`src/rtl/pwm_multichan_gen.sv`:
```
// Multi-channel PWM generator: one shared period counter, per-channel duty and
// polarity, duty/period double-buffered and swapped in only at a period boundary.

module pwm_lane #(
  parameter int WIDTH        = 8,
  parameter int DEFAULT_DUTY = 64
) (
  input  logic             clk_in,
  input  logic             rst_n,
  input  logic             en_i,
  input  logic             wr_i,
  input  logic [WIDTH-1:0] wr_data_i,
  input  logic             xfer_i,
  input  logic [WIDTH-1:0] cnt_i,
  input  logic             pol_i,
  output logic             pwm_o
);
  logic [WIDTH-1:0] pend_q, pend_d;
  logic [WIDTH-1:0] act_q, act_d;
  logic             pwm_q, pwm_d;

  always_comb begin
    pend_d = wr_i   ? wr_data_i : pend_q;
    act_d  = xfer_i ? pend_q    : act_q;
    // Idle drives the inactive level, which is the polarity bit itself.
    pwm_d  = en_i ? ((cnt_i < act_q) ^ pol_i) : pol_i;
  end

  always_ff @(posedge clk_in or negedge rst_n) begin
    if (!rst_n) begin
      pend_q <= WIDTH'(DEFAULT_DUTY);
      act_q  <= WIDTH'(DEFAULT_DUTY);
      pwm_q  <= 1'b0;
    end else begin
      pend_q <= pend_d;
      act_q  <= act_d;
      pwm_q  <= pwm_d;
    end
  end

  assign pwm_o = pwm_q;
endmodule

module pwm_multichan_gen #(
  parameter int CHANNELS       = 4,
  parameter int WIDTH          = 8,
  parameter int ADDR_W         = 2,
  parameter int DEFAULT_DUTY   = 64,
  parameter int DEFAULT_PERIOD = 255
) (
  input  logic                clk_in,
  input  logic                rst_n,
  input  logic                en,
  input  logic                duty_wr,
  input  logic [ADDR_W-1:0]   wr_addr,
  input  logic [WIDTH-1:0]    wr_data,
  input  logic                period_wr,
  input  logic [WIDTH-1:0]    period_in,
  input  logic [CHANNELS-1:0] pol_in,
  output logic [CHANNELS-1:0] PWM_out,
  output logic                cycle_start
);
  logic [WIDTH-1:0] cnt_q, cnt_d;
  logic [WIDTH-1:0] per_pend_q, per_pend_d;
  logic [WIDTH-1:0] per_act_q, per_act_d;
  logic             cs_q, cs_d;
  logic             term, xfer;

  assign term = (cnt_q == per_act_q);
  // While idle, active config tracks pending so a restart uses the latest values.
  assign xfer = !en || term;

  always_comb begin
    cnt_d      = '0;
    cs_d       = 1'b0;
    per_pend_d = period_wr ? period_in : per_pend_q;
    per_act_d  = xfer ? per_pend_q : per_act_q;
    if (en) begin
      cnt_d = term ? '0 : cnt_q + WIDTH'(1);
      cs_d  = (cnt_q == '0);
    end
  end

  always_ff @(posedge clk_in or negedge rst_n) begin
    if (!rst_n) begin
      cnt_q      <= '0;
      per_pend_q <= WIDTH'(DEFAULT_PERIOD);
      per_act_q  <= WIDTH'(DEFAULT_PERIOD);
      cs_q       <= 1'b0;
    end else begin
      cnt_q      <= cnt_d;
      per_pend_q <= per_pend_d;
      per_act_q  <= per_act_d;
      cs_q       <= cs_d;
    end
  end

  assign cycle_start = cs_q;

  // Out-of-range addresses match no lane, so they are dropped.
  for (genvar i = 0; i < CHANNELS; i++) begin : g_lane
    pwm_lane #(
      .WIDTH        (WIDTH),
      .DEFAULT_DUTY (DEFAULT_DUTY)
    ) u_lane (
      .clk_in    (clk_in),
      .rst_n     (rst_n),
      .en_i      (en),
      .wr_i      (duty_wr && (wr_addr == ADDR_W'(i))),
      .wr_data_i (wr_data),
      .xfer_i    (xfer),
      .cnt_i     (cnt_q),
      .pol_i     (pol_in[i]),
      .pwm_o     (PWM_out[i])
    );
  end
endmodule

```
`config.mk`:
```
export PLATFORM = ihp-sg13g2
export DESIGN_NAME = pwm_multichan_gen
export DESIGN_NICKNAME = d
export VERILOG_FILES = /design/src/rtl/pwm_multichan_gen.sv
export SDC_FILE = /design/constraint.sdc
export NUM_CORES = 1
export LEC_CHECK = 0
export BUFFER_PORTS_ARGS = -buffer_cell sg13g2_buf_1
export CAP_MARGIN = 20
export CORE_MARGIN = 24
export CORE_UTILIZATION = 50
export CTS_CLUSTER_DIAMETER = 150
export DETAILED_ROUTE_END_ITERATION = 7
export GPL_ROUTABILITY_DRIVEN = 0
export GPL_TIMING_DRIVEN = 0
export PLACE_DENSITY_LB_ADDON = 0.08
export SLEW_MARGIN = 40
export SYNTH_ARGS = -nofsm -noshare
export SYNTH_HDL_FRONTEND = slang
export SYNTH_SLANG_ARGS = --single-unit
export TNS_END_PERCENT = 100
```
`constraint.sdc`:
```
create_clock -name clk_in -period 1.5 [get_ports clk_in]
set_clock_uncertainty 0.1 [all_clocks]
set_input_delay 0.3 -clock clk_in [delete_from_list [all_inputs] [get_ports clk_in]]
set_output_delay 0.3 -clock clk_in [all_outputs]
set_load 0.005 [all_outputs]
```
==> results.yml, run 1 <==
run_status:
  outcome: "complete, but fails checks"
  violations: "max-fanout violations"
cts:
  cts_tree: "done"
  ctsHtreeMaxLevel: 4
  clk_latency_ns: 0.33
  cts_setup_buffers: 0
  ctsLongestPathBuffers: 2
  cts_buffers: 17
  cts_root_buf: "buf_4"
  clock_sinks: 93
  clk_pin_slew_ns: 0.04
placed_design:
  io_buffers: 30
  dpl-instance-area_mm2: 0.008257
  dpl.hpwl_mm: 10.39
  dp.cells: 421
detailed_routing:
  wl_per_cell_um: 30.70
  ant_nets: 0
  drt_iter0_drc: 198
  drc: 0
  dr_wl_metal4_um: 368
  wirelength_mm: 13.60
  route.layer.metal2.wl_mm: 7.077
  vias: 2801
  wl_metal3_mm: 6.154
  drt_pre_antenna_iters: 5
  via_per_inst: 6.323
grt:
  grt_start_max_net_pins: 17
  grt_pass1_vias: 3026
  track_usage_pct: 6.285
  antenna_found_initial: 0
  grt.overflow.total: 0
  grt_pass1_wl_mm: 21.22
sta:
  worst_slew_pin_slew_ns: 0.5163
  setup_viol: 0
  fin_tns_setup_ns: 0
  finalHoldViolations: 0
  fin_hold_ws_ns: 0.02574
  fin_crit_sh_pct: 96.24
  slew_violations: 0
  max_freq_ghz: 0.6927
  drv_fanout: 1
  relSlewSlack_pct: 79.41
  fin_crit_ns: 1.444
floorplanning:
  initial_core_util_pct: 51.77
  dieArea_mm2: 0.02993
  nWellTaps: 0
  fp.coreArea_mm2: 0.01510
  core.rowCount: 32
  die_w_um: 173.0
  boundaryPins: 32
  dieHeight_um: 173.0
cells_and_area:
  drive_above_1_share_pct: 9.255
  diodes: 0
  regArea_mm2: 0.004558
  instances_no_fill: 443
  syn2layout_area_growth_pct: 13.12
  multiInputGateArea_mm2: 0.002740
  final_core_util_pct: 58.56
  nFillCells: 778
  fin_area_mm2: 0.008840
  nets: 469
synth:
  syn_inst: 360
  synth_fp_nets: 387
  synth_flop_cell: "dfrbpq_1"
  yosysWarningCount: 1
  syn-cell-area_mm2: 0.007815
  syn_area_per_cell_um2: 21.71
  netlist-cell-type-count: 26
  synth.ff_latch_count: 93
  yosysSeqAreaShare_pct: 58.30
flow_run:
  cap_violations: 0
worst_hold_path:
  hold_class: "input pin to flop"
worst_setup_path:
  crit_type: "flop to flop"
  critPathLaunchType: "flop"
  critPathRequiredTime_ns: 1.60
  crit_fanout: 8
  cp.arrival_ns: 1.54
  end_kind: "flop"
  r2r_setup_slack_ns: 0.06
power:
  power.leakage_nw: 451.4
  p_per_area_mw_per_mm2: 686.6
  vdd_drop_max_uv: 8484
## critical path, cell delays in order (launching register included)
cell and delay, ns:
dfrbpq_2 0.20, buf_16 0.08, buf_8 0.07, xor2_1 0.10
nand4_1 0.13, o21ai_1 0.17, buf_8 0.15, buf_8 0.08
buf_4 0.10, nand2_1 0.07, o21ai_1 0.05
## kinds of logic (layout without fill, tap and decap cells)
logic type / after synthesis / after routing / share of synthesized area, %
and+or+nand+nor: 87 / 87 / 9.496
muxes: 66 / 66 / 15.32
AOI/OAI and AO/OA: 51 / 51 / 6.709
DFF: 93 / 93 / 58.30
buffers and inverters: 44 / 127 / 6.640
xor gates and xnor gates: 19 / 19 / 3.529
## final cells by class
class                      instances  area share [%]
sequential                        93           51.56
multi-input combinational        223           30.99
buffer                            19           4.331
inverter                          25           1.539
clock inverter                     3          0.1847
timing repair buffer              63           6.958
clock buffer                      17           4.433
## path summary, 6_finish.rpt
kind,depth (start not counted),to,from
worst min register to register,2,g_lane[3].u_lane.act_q[7],g_lane[3].u_lane.pend_q[7]
worst min-delay path,2,g_lane[2].u_lane.pwm_o,pol_in[2]
worst max register to register,10,g_lane[2].u_lane.act_q[1],cnt_q[2]
max in group asynchronous,5,g_lane[0].u_lane.act_q[3],rst_n
min in group asynchronous,2,g_lane[3].u_lane.act_q[7],rst_n
worst max-delay path,10,g_lane[2].u_lane.act_q[1],cnt_q[2]
## cell usage in the layout, fill, tap and decap left out, drive strengths merged
cell	synthesis	layout
or2	1	1
xnor2	10	10
nand3	3	3
nand2	26	26
a22oi	2	2
o21ai	31	31
nor2	12	12
a21oi	6	6
a221oi	8	8
mux2	66	66
xor2	9	9
inv	25	28
nand3b	1	1
nand4	4	4
dlygate4sd3	0	2
nor2b	16	16
nor3	2	2
nand2b	18	18
buf	19	97
dfrbpq	93	93
a21o	4	4
nor4	4	4
## synth_stat cells (all sizes together) (4+ instances only)
library cell	n	area [um2]
a21o	4	50.80
a21oi	6	54.43
a221oi	8	116.1
buf	19	382.8
dfrbpq	93	4556
inv	25	136.1
mux2	66	1198
nand2	26	188.7
nand2b	18	163.3
nand4	4	43.55
nor2	12	90.72
nor2b	16	145.2
nor4	4	43.55
o21ai	31	281.2
xnor2	10	145.2
xor2	9	130.6
## through the flow
| stage | setup slack [ns] | total power, mW |
|---|---|---|
| 3_5_place_dp | -0.4476 | 4.670 |
| 6_report | 0.05638 | 6.069 |
| 2_1_floorplan | 0.2902 | 4.438 |
| 3_3_place_gp | -1.328 | 4.646 |
| 5_1_grt | -0.0002445 | 6.307 |
| 4_1_cts | 0.02153 | 6.099 |
## routing by layer
layer	part of all wire [%]	GRT usage, %	vias to the layer above
Metal1	-	-	1468
Metal2	52	15.33	1278
Metal3	45	10.21	55
Metal4	2.7	0.1456	0
Metal5	0	0	-
## report_power, final
part	total [mW]	switching [mW]	internal, mW
clock network	1.41	0.600	0.809
registers	4.01	0.172	3.84
logic	0.645	0.261	0.384
total	6.07	1.03	5.04
## state kept, by name (all words and copies together), names as in the netlist
name,flops
g_lane.u_lane.pend_q,32
cnt_q,8
cycle_start,1
per_act_q,8
g_lane.u_lane.pwm_o,4
g_lane.u_lane.act_q,32
per_pend_q,8
## what timing repair did
action                                  in CTS  in global routing
endpoints found under the setup margin      47                 42
resized for setup                           17                  7
hold buffers                                 0                  2
hold endpoints to repair                     0                  2
pin swaps                                    3                  2
(Power assumes the default switching activity.)
==> run 2: changes to the inputs <==
- ABC_AREA: default -> 1
- SYNTH_HIERARCHICAL: default -> 1
==> run 2 against run 1 <==
The run still ends with max-fanout violations unresolved. Die area up 1.2%. Synthesized area grew 1.6%. Synthesized cell count increased by 29%. Sequential share of layout area is 3.3 points lower. Highest routed layer unchanged.
==> results.yml, run 2 <==
run_status:
  outcome: "complete, but fails checks"
  violations: "max-fanout violations"
sta:
  relSlewSlack_pct: 90.05
  worst_slew_pin_slew_ns: 0.2495
  fin_tns_setup_ns: 0
  slew_violations: 0
  drv_fanout: 1
  fin_ws_ns: 0.06081
  finalHoldViolations: 0
  fin_crit_sh_pct: 95.95
  rsz0062_at_grt: "yes"
  setup_viol: 0
  fin_crit_ns: 1.439
  max_freq_ghz: 0.6948
power:
  power.total_mw: 5.942
  power.leakage_nw: 425.0
  p_per_area_mw_per_mm2: 627.0
  vdd_drop_max_uv: 8552
floorplanning:
  core.rowCount: 32
  initial_core_util_pct: 52.21
  boundaryPins: 32
  fp.coreArea_mm2: 0.01521
  nWellTaps: 0
  dieArea_mm2: 0.03029
  dieHeight_um: 174.0
  die_w_um: 174.0
synth:
  synth.ff_latch_count: 93
  yosysWarningCount: 7
  synth_top_area_share_pct: 57.37
  netlist-cell-type-count: 23
  synth_flop_cell: "dfrbpq_1"
  syn-cell-area_mm2: 0.007942
  yosysSeqAreaShare_pct: 57.37
  synth_most_common_cell: "dfrbpq_1"
  syn_area_per_cell_um2: 17.04
  ys_top_cells_by_count: "dfrbpq_1 (93), nand2_1 (75), inv_1 (57)"
  synth_fp_nets: 493
  synth_area_leaders: "dfrbpq_1 (57%), nand2_1 (6.9%), mux2_1 (6.4%), nand2_2 (5.6%), inv_1 (3.9%)"
  syn_inst: 466
  synth_top_cell_by_area: "dfrbpq_1"
grt:
  grt_pass1_wl_mm: 22.01
  antenna_found_initial: 0
  grt_pass1_vias: 3420
  grt_start_max_net_pins: 17
  grt.overflow.total: 0
  track_usage_pct: 6.293
detailed_routing:
  wl_per_cell_um: 24.03
  route.layer.metal2.wl_mm: 7.568
  drt_iter0_drc: 151
  dr_wl_metal4_um: 233
  drc: 0
  wirelength_mm: 14.01
  ant_nets: 0
  wl_metal3_mm: 6.209
  vias: 3338
  drt_pre_antenna_iters: 4
  via_per_inst: 5.726
placed_design:
  dpl.hpwl_mm: 10.56
  preCtsSetupSlack_ns: -1.028
  io_buffers: 31
worst_setup_path:
  end_kind: "flop"
  crit_fanout: 8
  endpoint: "g_lane[3].u_lane/act_q[2]"
  worstReg2RegEnd: "g_lane[3].u_lane/act_q[2]"
  cp.arrival_ns: 1.55
  crit_cells: 14
  crit_path_cell_trace: "buf_8 > nor2_1 > a21oi_1 > nand2_1 > nor2_2 > nand2_2 > buf_8 > nand2_2 > buf_8 > buf_4 > buf_8 > buf_8 > nand2_1 > o21ai_1"
  r2r_setup_slack_ns: 0.06
  critPathLaunchType: "flop"
  worstSetupStartpoint: "cnt_q[0]"
  crit_type: "flop to flop"
  reg2reg_depth: 14
  slowest_stage: "dfrbpq_2"
  path_buf_inv: 6
  crit_top_cell: "buf_8"
  cpPeakStageDelay_ns: 0.21
  cpLargestDelayFamily: "buffers and inverters"
  r2r_start: "cnt_q[0]"
  critPathRequiredTime_ns: 1.61
worst_hold_path:
  hold_class: "input pin to flop"
cts:
  ctsHtreeMaxLevel: 4
  clock_sinks: 93
  ctsLongestPathBuffers: 2
  clk_latency_ns: 0.34
  clk_pin_slew_ns: 0.04
  cts_root_buf: "buf_4"
  cts_tree: "done"
  cts_buffers: 17
flow_run:
  cap_violations: 0
cells_and_area:
  drive_above_1_share_pct: 19.04
  final_common_cell: "dfrbpq_1"
  diodes: 0
  final_cell_mix: "dfrbpq_1 (85), buf_1 (83), nand2_1 (72)"
  syn2layout_area_growth_pct: 19.33
  reg.largest.list: "g_lane.u_lane/act_q: 32 flops, g_lane.u_lane/pend_q: 32 flops"
  nets: 609
## run 2: report_power, final
group,switching [mW],internal [mW]
combinational,0.330,0.304
clock,0.598,0.810
sequential,0.127,3.77
total,1.06,4.89
## run 2: kinds of logic (layout without fill, tap and decap cells)
kind of cell | Yosys count | count (layout) | synth area share [%]
AND/OR/NAND/NOR | 195 | 195 | 21.07
multiplexers | 28 | 28 | 6.398
XOR/XNOR | 3 | 3 | 0.5484
flip-flops | 93 | 93 | 57.37
buffers and inverters | 80 | 197 | 6.603
AO/OA/AOI/OAI | 67 | 67 | 8.012
## run 2: metrics by stage
step,hold WS [ns],area (um2),cells,utilization [%]
global route,0.0002951,9477,583,62.30
finish,0.01675,9477,583,62.30
floorplan,0.1623,7942,466,-
global placement,0.1683,8167,497,53.69
detailed placement,0.1657,8508,544,55.93
CTS,0.002148,9204,567,60.51
## run 2: how the worst min path moves through the flow
stage	start	end	cells after the start	slack, ns
after detailed placement	cnt_q[0]	cnt_q[0]	1	0.17
after global routing	period_in[0]	per_pend_q[0]	2	0.0003
after CTS	period_in[0]	per_pend_q[0]	2	0.002
final	period_in[0]	per_pend_q[0]	2	0.02
after floorplan	g_lane[0].u_lane/pend_q[3]	g_lane[0].u_lane/act_q[3]	2	0.16
after global placement	g_lane[1].u_lane/pend_q[3]	g_lane[1].u_lane/act_q[3]	2	0.17
## run 2: routing by layer
layer | part of all wire [%] | vias up | GRT usage (%)
Metal5 | 0 | - | 0
Metal4 | 1.7 | 0 | 0.1163
Metal3 | 44 | 41 | 10.16
Metal2 | 54 | 1489 | 15.48
Metal1 | - | 1808 | -
## run 2: final cells by class
class / count / area [um2]
buffer: 11 / 176.0
clock buffer: 17 / 391.9
clock inverter: 3 / 16.33
fill: 760 / 5735
inverter: 69 / 426.4
multi-input combinational: 293 / 2876
sequential: 93 / 4570
timing repair buffer: 97 / 1020
## run 2: timing repair
item | in CTS | in global routing
setup buffers | 2 | 16
setup endpoints to repair | 41 | 29
resized for setup | 45 | 14
endpoints found under the hold margin | 7 | 0
pin swaps | 0 | 6
hold buffers | 7 | 0
==> run 3: changes to the inputs <==
- ABC_AREA: 1 -> default
- CORE_UTILIZATION: 50 -> 55
==> run 3 against run 2 <==
The run still ends with max-fanout violations unresolved. Sequential share of layout area is 2.9 points higher. Die area is 8.4% lower. Flip-flop and latch count stayed put. Via count is 12% lower. Core utilization is 4.5 points higher. Routed wire length is 4.0% lower. Critical path depth is 5 lower. Synthesized area is 2.7% lower. Fmax is 1.3% lower. Setup slack worse by 0.018 ns. Combinational power is 4.4% higher. Power is 2.6% higher. Largest power group unchanged.
==> results.yml, run 3 <==
synth:
  synth_flop_cell: "dfrbpq_1"
  syn_inst: 357
  synth_top_cell_by_area: "dfrbpq_1"
  yosysSeqAreaShare_pct: 58.97
  synth_area_leaders: "dfrbpq_1 (59%), mux2_1 (14%), nand2b_1 (2.8%), o21ai_1 (2.5%), xor2_1 (2.4%)"
  syn-cell-area_mm2: 0.007726
  synth.ff_latch_count: 93
  syn_area_per_cell_um2: 21.64
  synth_top_area_share_pct: 58.97
  synth_fp_nets: 384
  synth_most_common_cell: "dfrbpq_1"
  ys_top_cells_by_count: "dfrbpq_1 (93), mux2_1 (61), inv_1 (30)"
  netlist-cell-type-count: 27
  yosysWarningCount: 7
cells_and_area:
  multiInputGateArea_mm2: 0.002872
  syn2layout_area_growth_pct: 15.71
  regArea_mm2: 0.004570
  reg.largest.list: "g_lane.u_lane/act_q: 32 flops, g_lane.u_lane/pend_q: 32 flops"
  final_common_cell: "dfrbpq_1"
  final_cell_mix: "dfrbpq_1 (85), buf_1 (71), mux2_1 (61)"
  fin_area_mm2: 0.008940
  nets: 481
  nFillCells: 591
  drive_above_1_share_pct: 12.09
  diodes: 0
detailed_routing:
  via_per_inst: 6.440
  drc: 0
  wirelength_mm: 13.45
  drt_iter0_drc: 183
  wl_per_cell_um: 29.56
  ant_nets: 0
  drt_pre_antenna_iters: 4
  vias: 2930
run_status:
  outcome: "complete, but fails checks"
  violations: "max-fanout violations"
worst_setup_path:
  critPathRequiredTime_ns: 1.62
  crit_top_cell: "buf_8"
  worstReg2RegEnd: "g_lane[1].u_lane/act_q[0]"
  critPathLaunchType: "flop"
  crit_type: "flop to flop"
  slowest_stage: "dfrbpq_2"
  crit_path_cell_trace: "buf_8 > xor2_1 > nand4_1 > o21ai_1 > buf_8 > buf_16 > buf_1 > buf_8 > mux2_1"
  cpPeakStageDelay_ns: 0.21
  r2r_start: "cnt_q[7]"
  cpLargestDelayFamily: "buffers and inverters"
  crit_fanout: 8
  cp.arrival_ns: 1.58
  reg2reg_depth: 9
  path_buf_inv: 5
  r2r_setup_slack_ns: 0.04
  end_kind: "flop"
sta:
  fin_crit_sh_pct: 97.17
  rsz0062_at_grt: "no"
  worst_slew_pin_slew_ns: 0.2652
  finalHoldViolations: 0
  fin_tns_setup_ns: 0
  fin_ws_ns: 0.04239
  relSlewSlack_pct: 89.43
  slew_violations: 0
  max_freq_ghz: 0.6861
  setup_viol: 0
  drv_fanout: 1
  fin_crit_ns: 1.458
grt:
  grt.overflow.total: 0
  busiest_layer: "Metal2"
  grt_pass1_wl_mm: 20.45
  grt_pass1_vias: 2993
  grt_start_max_net_pins: 17
  track_usage_pct: 6.570
  grt_util_metal4_pct: 0.09574
  antenna_found_initial: 0
  grt_use_metal3_pct: 10.36
  metal2_usage_pct: 16.52
worst_hold_path:
  worst_hold_path.endpoint: "g_lane[2].u_lane/pwm_o"
  hold_class: "input pin to flop"
  hold_depth: 2
  hold_path.startpoint: "pol_in[2]"
power:
  switchingPower_mw: 1.033
  pwr-share-comb_pct: 10.9
  vdd_drop_max_uv: 6005
  internal_power_mw: 5.060
  seq_power_share_pct: 66.1
  power.leakage_nw: 348.6
  power.total_mw: 6.093
  power_frac_clock_pct: 23.1
  swShare_pct: 16.96
  p_per_area_mw_per_mm2: 681.6
cts:
  cts_root_buf: "buf_4"
  clock_sinks: 93
  ctsLongestPathBuffers: 2
  clk_pin_slew_ns: 0.04
  cts_buffers: 17
  clk_latency_ns: 0.34
  ctsHtreeMaxLevel: 4
  cts_tree: "done"
floorplanning:
  core.rowCount: 30
  initial_core_util_pct: 57.70
  nWellTaps: 0
  boundaryPins: 32
  dieHeight_um: 166.5
  die_w_um: 166.5
  dieArea_mm2: 0.02773
  fp.coreArea_mm2: 0.01339
placed_design:
  dpl.hpwl_mm: 9.918
  dpl-instance-area_mm2: 0.008234
  preCtsSetupSlack_ns: -0.7722
  io_buffers: 30
flow_run:
  cap_violations: 0
[run 3: worst max-delay path by stage]
| stage | from | end | slack [ns] | cells after the start |
|---|---|---|---|---|
| floorplan | cnt_q[6] | g_lane[0].u_lane/act_q[3] | 0.02 | 7 |
| global placement | rst_n | cnt_q[4] | -1.29 | 1 |
| detailed placement | cnt_q[3] | g_lane[0].u_lane/act_q[0] | -0.77 | 11 |
| CTS | cnt_q[7] | g_lane[0].u_lane/act_q[0] | 0.009 | 10 |
| global route | cnt_q[6] | g_lane[0].u_lane/act_q[3] | 0.004 | 10 |
| finish | cnt_q[7] | g_lane[1].u_lane/act_q[0] | 0.04 | 9 |
[run 3: power groups by stage]
stage          sequential [mW]  clock [mW]  combinational [mW]
6_report                  4.02        1.41               0.663
5_1_grt                   4.06        1.52               0.734
4_1_cts                   4.03        1.43               0.649
3_3_place_gp              4.08           0               0.567
3_5_place_dp              4.05           0               0.631
2_1_floorplan             4.01           0               0.450
[run 3: per-stage QoR]
stage | cells | hold WS, ns | utilization, %
2_1_floorplan | 357 | 0.1676 | -
3_3_place_gp | 387 | 0.1768 | 59.32
3_5_place_dp | 427 | 0.1828 | 61.49
4_1_cts | 448 | 0.001898 | 65.96
5_1_grt | 455 | 0.007623 | 66.76
6_report | 455 | 0.01820 | 66.76
[run 3: timing repair]
| action | CTS | global route |
|---|---|---|
| resized for setup | 38 | 5 |
| pin swaps | 2 | 2 |
| endpoints found under the hold margin | 1 | 2 |
| cloned | 0 | 0 |
| setup endpoints to repair | 43 | 17 |
| hold buffers | 1 | 2 |
| setup buffers | 5 | 5 |
[run 3: worst register-to-register path, delay by kind of cell, from the launching register on]
| family | cells | stage delay (ns) |
|---|---|---|
| buffers and inverters | 5 | 0.49 |
| muxes | 1 | 0.15 |
| and+or+nand+nor | 1 | 0.13 |
| AOI/OAI and AO/OA | 1 | 0.15 |
| xor gates and xnor gates | 1 | 0.10 |
| DFF | 1 | 0.21 |
[run 3: cells by family after synthesis]
group / synth area share [%]
and+or+nand+nor: 11.25
muxes: 16.13
AOI/OAI and AO/OA: 6.220
DFF: 58.97
xor gates and xnor gates: 3.570
buffers and inverters: 3.852
[run 3: area by class of cell]
cell class | count | share of cell area (%)
inverters | 30 | 1.827
multi-input cells | 223 | 32.13
flip-flops and latches | 93 | 51.13
clock inverters | 3 | 0.1827
repair buffers | 78 | 8.484
plain buffers | 11 | 1.867
clock buffers | 17 | 4.384
[run 3: layer usage]
metal   part of all wire [%]  vias to the layer above  wire length (um)
Metal2                    53                     1336              7064
Metal4                   3.9                        0               522
Metal1                     -                     1510                 -
Metal3                    44                       84              5864
Metal5                     0                        -                 0
